[config.mk]
export PLATFORM = asap7
export DESIGN_NAME = minv_reg_ctrl
export DESIGN_NICKNAME = d
export VERILOG_FILES = /design/src/rtl/minv_pkg.sv /design/src/rtl/minv_reg_ctrl.sv
export SDC_FILE = /design/constraint.sdc
export NUM_CORES = 1
export LEC_CHECK = 0
export BUFFER_PORTS_ARGS = -buffer_cell BUFx2_ASAP7_75t_R
export CAP_MARGIN = 10
export CORE_MARGIN = 1
export CORE_UTILIZATION = 32
export CORNER = TC
export CTS_CLUSTER_SIZE = 25
export DETAILED_ROUTE_END_ITERATION = 16
export GPL_ROUTABILITY_DRIVEN = 0
export PLACE_DENSITY = 0.83
export SETUP_SLACK_MARGIN = 10.0
export SYNTH_ARGS = -nofsm -noshare
export SYNTH_HDL_FRONTEND = slang
export SYNTH_SLANG_ARGS = --single-unit
[constraint.sdc]
# times in ps, capacitances in fF
create_clock -name clk -period 240 [get_ports clk]
set_input_delay 24 -clock clk [delete_from_list [all_inputs] [get_ports clk]]
set_output_delay 24 -clock clk [all_outputs]
set_load 1 [all_outputs]
[src/rtl/minv_pkg.sv]
// Shared definitions for the modular-inverse register controller: word geometry
// and FSM state encoding.
package minv_pkg;

  localparam int unsigned MINV_WORDS  = 8;
  localparam int unsigned MINV_WORD_W = 32;

  typedef enum logic [1:0] {
    IDLE = 2'd0,
    LOAD = 2'd1,
    READ = 2'd2
  } minv_state_e;

endpackage

[src/rtl/minv_reg_ctrl.sv]
// Sequencer for the 256-bit U/T register: word load, 1-bit right shift, and
// rotating readout. Optional shift counter enabled by MINV_REG_CTRL_SHRCNT_EN.
module minv_reg_ctrl
  import minv_pkg::*;
(
  input  logic                   clk,
  input  logic                   rst,
  input  logic                   ld_valid,
  output logic                   ld_ready,
  input  logic [MINV_WORD_W-1:0] ld_data,
  input  logic                   shr_req,
  input  logic                   shr_bit,
  output logic                   shr_ack,
  input  logic                   rd_req,
  output logic                   rd_valid,
  output logic [MINV_WORD_W-1:0] rd_data,
  input  logic [MINV_WORD_W-1:0] reg_lo,
  output logic                   reg_we,
  output logic                   reg_sel_cyc,
  output logic                   reg_sel_rs,
  output logic                   reg_bit256,
  output logic [MINV_WORD_W-1:0] reg_din,
`ifdef MINV_REG_CTRL_SHRCNT_EN
  output logic [8:0]             shr_cnt,
`endif
  output logic                   busy
);

  localparam logic [2:0] WLAST = 3'(MINV_WORDS - 1);

  minv_state_e state_q, state_d;
  logic [2:0]  wcnt, wcnt_d;
  logic        ld_first;

  always_comb begin
    state_d     = state_q;
    wcnt_d      = wcnt;
    ld_ready    = 1'b0;
    shr_ack     = 1'b0;
    rd_valid    = 1'b0;
    rd_data     = '0;
    reg_we      = 1'b0;
    reg_sel_cyc = 1'b0;
    reg_sel_rs  = 1'b0;
    reg_bit256  = 1'b0;
    reg_din     = '0;
    busy        = 1'b0;
    ld_first    = 1'b0;
    case (state_q)
      IDLE: begin
        ld_ready = 1'b1;
        if (ld_valid) begin
          ld_first = 1'b1;
          reg_we   = 1'b1;
          reg_din  = ld_data;
          wcnt_d   = wcnt + 3'd1;
          state_d  = LOAD;
        end else if (rd_req) begin
          wcnt_d  = '0;
          state_d = READ;
        end else if (shr_req) begin
          shr_ack    = 1'b1;
          reg_we     = 1'b1;
          reg_sel_rs = 1'b1;
          reg_bit256 = shr_bit;
        end
      end
      LOAD: begin
        busy     = 1'b1;
        ld_ready = 1'b1;
        if (ld_valid) begin
          reg_we  = 1'b1;
          reg_din = ld_data;
          wcnt_d  = wcnt + 3'd1;
          if (wcnt == WLAST) state_d = IDLE;
        end
      end
      READ: begin
        // Each read cycle rotates one word down so reg_lo presents the next
        // word; eight rotations bring the register back to its original state.
        busy        = 1'b1;
        rd_valid    = 1'b1;
        rd_data     = reg_lo;
        reg_we      = 1'b1;
        reg_sel_cyc = 1'b1;
        wcnt_d      = wcnt + 3'd1;
        if (wcnt == WLAST) state_d = IDLE;
      end
      default: begin
        wcnt_d  = '0;
        state_d = IDLE;
      end
    endcase
  end

  always_ff @(posedge clk or posedge rst) begin
    if (rst) begin
      state_q <= IDLE;
      wcnt    <= '0;
    end else begin
      state_q <= state_d;
      wcnt    <= wcnt_d;
    end
  end

`ifdef MINV_REG_CTRL_SHRCNT_EN
  always_ff @(posedge clk or posedge rst) begin
    if (rst)
      shr_cnt <= '0;
    else if (ld_first)
      shr_cnt <= '0;
    else if (shr_ack && (shr_cnt != '1))
      shr_cnt <= shr_cnt + 9'd1;
  end
`endif

endmodule

==> results.cfg, run 1 <==
[job]
cap_violations = 0

[logic_synthesis]
netlist_instances = 115
ys_ff_latch = 5
avgSynthCellArea_um2 = 0.1031
yosysUniqueCellTypes = 24
ys_seq_area_share_pct = 15.99
ys_warn_count = 1
syn_area_um2 = 11.85

[setup_path]
r2r_end = wcnt[1]$_DFFE_PP0P_
crit_type = flop to primary output
slowest_delay_ps = 71
endpoint_kind = primary output
arrival_ps = 215
startpoint_type = flop
worst-path-max-fanout = 10
critPathRequiredTime_ps = 216
r2r_start = state_q[1]$_DFFE_PP0P_
path_cells = BUFx3 > BUFx4 > AND3x1 > BUFx2
cp-startpoint = state_q[1]$_DFFE_PP0P_
crit_path_top_delay_cell = DFFASRHQNx1
rr_worst_depth = 5
ff2ff_setup_slack_ps = 15
crit_end = reg_din[21]

[finish]
drive_gt1_share_pct = 65.15
layout.nets = 335
instances_no_fill = 308
fillers = 209
num_antenna_cells = 0
synthToLayoutAreaGrowth_pct = 113.8
final_core_util_pct = 70.54

[global_routing]
grt_pass1_vias = 1563
grt_pass1_wl_um = 748
grt_overflow_total = 0
grt_max_degree = 33
grt_use_m2_pct = 18.35
busiest_layer = M2
use_m4_pct = 6.482
track_usage_pct = 8.848
grtUsagem3_pct = 14.24

[drt]
finalWirelength_um = 523
final_antenna_net_count = 0
drc = 0
m3_length_um = 195
vias = 1810
dr.pass1.iters = 3
drt-m2-wl_um = 196
vias_per_cell = 5.877
m4_length_um = 88
drtIter0Drc = 27
wl_per_cell_um = 1.698

[floorplanning]
die_h_um = 8.086
die_w_um = 8.086
ios = 142
start_util_pct = 33.00
row_count = 22
fp.coreArea_um2 = 35.93
die-area_um2 = 65.38

[sta]
slew_violations = 0
min_period_over_period_pct = 99.68
tns_ps = 0
period_needed_ps = 239.2
finClkSkew_ps = 2.218
slew_headroom_pct = 81.93
hold_violations = 0
setup_viol = 0
worst_pin_slew_ps = 57.83
max_clock_freq_ghz = 4.180
grt_setup_unrepaired = true

[placed_design]
io_buffers = 141
dp_hpwl_um = 400.9
dp.cells = 292

[pwr]
p_leak_nw = 28.33
power_density_nw_per_um2 = 10970
peakVddDrop_uv = 3236
p_total_uw = 278.0

[cts]
cts_buffers = 3
cts_sinks = 5
cts_root_buf = BUFx2
cts_max_level = 1
cts_buffer_depth = 2
cts_tree = done
clock_latency_ps = 36
clk_pin_slew_ps = 13

[run_status]
status = finished, final reports clean

[worst_hold_path]
min_path_type = input pin to asynchronous set/reset pin
==> cells by family (layout without fill, tap and decap cells) <==
kind of cell	after synthesis	in the layout	share of synthesized area, %
compound gates	9	9	8.856
xor+xnor	2	2	2.829
buf+inv	23	168	14.02
flops	5	5	15.99
other cells	1	5	0.3690
simple gates	75	75	57.93
==> synth_stat cells, drive strengths merged <==
cell	instances	area, um2
AND3	66	5.774
BUF	17	1.341
INV	6	0.3208
DFFASRHQN	5	1.895
AO21	4	0.3499
AND2	3	0.3208
OR3	2	0.1750
XOR2	2	0.3353
AND5	1	0.2916
AO22	1	0.1312
AO31	1	0.2333
NAND2	1	0.08748
OA211	1	0.1166
OA21	1	0.1021
OAI21	1	0.1166
OR4	1	0.1021
OR5	1	0.1166
TIEHI	1	0.04374
==> flip-flops by register name, summed over array words and instances (netlist names) <==
register / cells
state_q: 2
wcnt: 3
==> worst min-delay path by stage <==
stage                     from                     end  slack [ps]
after global placement     rst     wcnt[0]$_DFFE_PP0P_          33
after floorplan            rst  state_q[0]$_DFFE_PP0P_          14
after detailed placement   rst     wcnt[0]$_DFFE_PP0P_          34
after CTS                  rst     wcnt[1]$_DFFE_PP0P_          12
after global routing       rst  state_q[1]$_DFFE_PP0P_           9
final                      rst     wcnt[1]$_DFFE_PP0P_          10
==> report_power, final <==
part	leakage (nW)	switching (mW)	total (mW)	internal, mW
sequential	0.879	0.0139	0.0537	0.0398
clock	0.273	0.0107	0.0273	0.0167
combinational	27.2	0.0854	0.197	0.112
==> layer usage <==
metal	part of all wire (%)	vias to the layer above
M5	8.4	0
M3	37	202
M7	0	-
M4	17	50
M6	0	0
M1	-	700
M2	37	858
==> cell type report <==
type	count	area, um2	share of cell area, %
sequential	5	1.895	7.480
multi-input combinational	86	8.252	32.57
tie	5	0.2187	0.8631
tap	44	1.283	5.063
clock buffer	4	0.2916	1.151
timing repair buffer	158	13.08	51.61
inverter	6	0.3208	1.266
==> critical path: cells and delay by family, from the launching register on <==
| kind | cells | cell delay, ps |
|---|---|---|
| buffers and inverters | 3 | 80 |
| flip-flops | 1 | 71 |
| AND/OR/NAND/NOR | 1 | 27 |
==> cells in the final DEF, fill, tap and decap left out <==
master and n:
OA211x2 1, INVx2 1, AND3x1 66, INVx4 1
AND2x2 2, OR5x1 1, AND2x4 1, BUFx10 1
BUFx2 110, BUFx3 42, TIEHIx1 5, NAND2x1 1
DFFASRHQNx1 5, AO21x1 4, OR3x1 2, XOR2x1 1
AND5x2 1, AO22x1 1, OAI21x1 1, XOR2x2 1
BUFx12f 2, OR4x1 1, BUFx6f 5, AO31x2 1
OA21x2 1, BUFx4 1, BUFx4f 1, INVx1 4
==> timing repair <==
action / CTS / global route
endpoints found under the hold margin: 5 / 0
gates resized for setup: 6 / 41
setup buffers: 4 / 4
cloned: 2 / 1
hold buffers: 1 / 0
setup endpoints to repair: 37 / 69
pin swaps: 1 / 8
==> through the flow <==
stage | area (um2) | hold slack (ps) | setup WS [ps]
3_5_place_dp | 22.92 | 34.21 | 28.15
4_1_cts | 24.13 | 12.01 | 2.205
5_1_grt | 25.34 | 9.488 | -7.500
6_report | 25.34 | 10.32 | 0.7635
3_3_place_gp | 22.92 | 33.27 | 30.21
2_1_floorplan | 12.03 | 13.51 | 37.75
Note: power is estimated with default switching activity, not from simulation.
==> run 2: changes to the inputs <==
- PLACE_DENSITY: 0.83 -> 0.91
==> run 2 against run 1 <==
  * Non-clock buffer count did not move
  * Register-to-register slack improved by 11 ps
  * Total power fell by 7.6%
  * Critical path depth rose by 1
  * First-iteration DRC count rose by 52%
  * Sequential share of layout area rose by 0.23 points
  * Maximum frequency rose by 4.1%
==> results.cfg, run 2 (synthesized netlist as in run 1, its figures left out) <==
[run_status]
status = finished, final reports clean

[setup_path]
worst-path-max-fanout = 7
crit_family = buffers and inverters
crit_path_top_delay_cell = DFFASRHQNx1
path_buf_inv = 4
startpoint_type = flop
critPathRequiredTime_ps = 216
slowest_delay_ps = 60
path_cells = BUFx3 > INVx4 > BUFx4f > AND3x1 > BUFx2
arrival_ps = 206
endpoint_kind = primary output
crit_type = flop to primary output

[cts]
cts_max_level = 1
cts_root_buf = BUFx2
cts_sinks = 5
cts_tree = done
cts_buffer_depth = 2
cts_buffers = 3
clk_pin_slew_ps = 12
clock_latency_ps = 36

[sta]
hold_slack_ps = 10.54
setup_viol = 0
max_clock_freq_ghz = 4.351
period_needed_ps = 229.8
min_period_over_period_pct = 95.75
fin_ws_ps = 10.19
slew_violations = 0
slew_headroom_pct = 81.71
finClkSkew_ps = 1.450
grt_setup_unrepaired = true
hold_violations = 0
tns_ps = 0
worst_pin_slew_ps = 58.51

[placed_design]
io_buffers = 141
dp_hpwl_um = 417.2
place_ws_ps = 29.59
postPlaceCellArea_um2 = 22.98
dp.cells = 294

[floorplanning]
die-area_um2 = 65.38
ios = 142
die_w_um = 8.086
fp.coreArea_um2 = 35.93
die_h_um = 8.086
start_util_pct = 33.00
row_count = 22

[drt]
dr.pass1.iters = 4
drtIter0Drc = 41
vias_per_cell = 5.698
finalWirelength_um = 510
drc = 0
wl_per_cell_um = 1.656
vias = 1755
final_antenna_net_count = 0

[job]
cap_violations = 0

[global_routing]
grt_overflow_total = 0
grt_pass1_wl_um = 774
grt_pass1_vias = 1669
track_usage_pct = 9.266
grt_max_degree = 26

[worst_hold_path]
min_path_type = input pin to asynchronous set/reset pin

[finish]
largest_reg_flops = 3
largestRegisters = wcnt: 3 flops, state_q: 2 flops
final_cell_area_um2 = 24.58
synthToLayoutAreaGrowth_pct = 107.4
final_cell_mix = BUFx2 (130), AND3x1 (66), BUFx3 (25), DFFASRHQNx1 (5), TIEHIx1 (5)
mostFrequentLayoutCell = BUFx2
num_antenna_cells = 0
largest_register = wcnt
layout.nets = 335
final_core_util_pct = 68.43
instances_no_fill = 308
drive_gt1_share_pct = 65.15

[pwr]
p_leak_nw = 25.68
p_total_uw = 256.9
peakVddDrop_uv = 3072
power_density_nw_per_um2 = 10450
-- run 2: changes by cell type in the layout (fill, tap and decap cells not counted) --
cell,previous run,this run
BUFx12f,2,0
BUFx2,110,130
BUFx10,1,0
BUFx3,42,25
INVx4,1,2
BUFx4f,1,2
INVx2,1,0
BUFx6f,5,4
-- run 2: final timing paths --
check                      slack [ps]  cells after the start                     end                    from
max                                10                      5              rd_data[6]  state_q[1]$_DFFE_PP0P_
min                                11                      3     wcnt[2]$_DFFE_PP0P_                     rst
max reg2reg                        27                      5     wcnt[1]$_DFFE_PP0P_  state_q[0]$_DFFE_PP0P_
min reg2reg                        78                      2     wcnt[2]$_DFFE_PP0P_     wcnt[2]$_DFFE_PP0P_
max in group asynchronous         218                      3     wcnt[1]$_DFFE_PP0P_                     rst
min in group clk                   28                      3  state_q[1]$_DFFE_PP0P_                  rd_req
-- run 2: per-layer routing --
layer	GRT usage [%]	wire length (um)	vias to the layer above
M4	7.804	107	50
M7	0	0	-
M1	-	-	699
M6	0	0	0
M3	15.59	197	195
M2	17.50	163	811
M5	5.354	41	0
-- run 2: layout make-up --
cell class	count	area [um2]
clock buffers	4	0.2916
fillers	209	11.34
inverters	6	0.3499
multi-input cells	86	8.252
flip-flops and latches	5	1.895
well taps	44	1.283
tie cells	5	0.2187
repair buffers	158	12.29
-- run 2: worst reg2reg max path, delay by kind of cell (launching register included) --
kind,cells,stage delay (ps)
compound gates,1,30
flops,1,73
xor+xnor,1,23
buf+inv,1,32
simple gates,2,38
-- run 2: what timing repair did --
item | CTS | global route
resized for setup | 5 | 21
endpoints found under the hold margin | 5 | 0
gates cloned | 3 | 0
setup buffers | 7 | 0
pin swaps | 0 | 1
endpoints found under the setup margin | 33 | 60
hold buffers | 1 | 0
-- run 2: report_power, final --
part / internal [mW] / total, mW / switching [mW] / leakage, nW
combinational: 0.0945 / 0.175 / 0.0803 / 24.5
sequential: 0.0398 / 0.0552 / 0.0153 / 0.879
clock: 0.0167 / 0.0268 / 0.0102 / 0.273
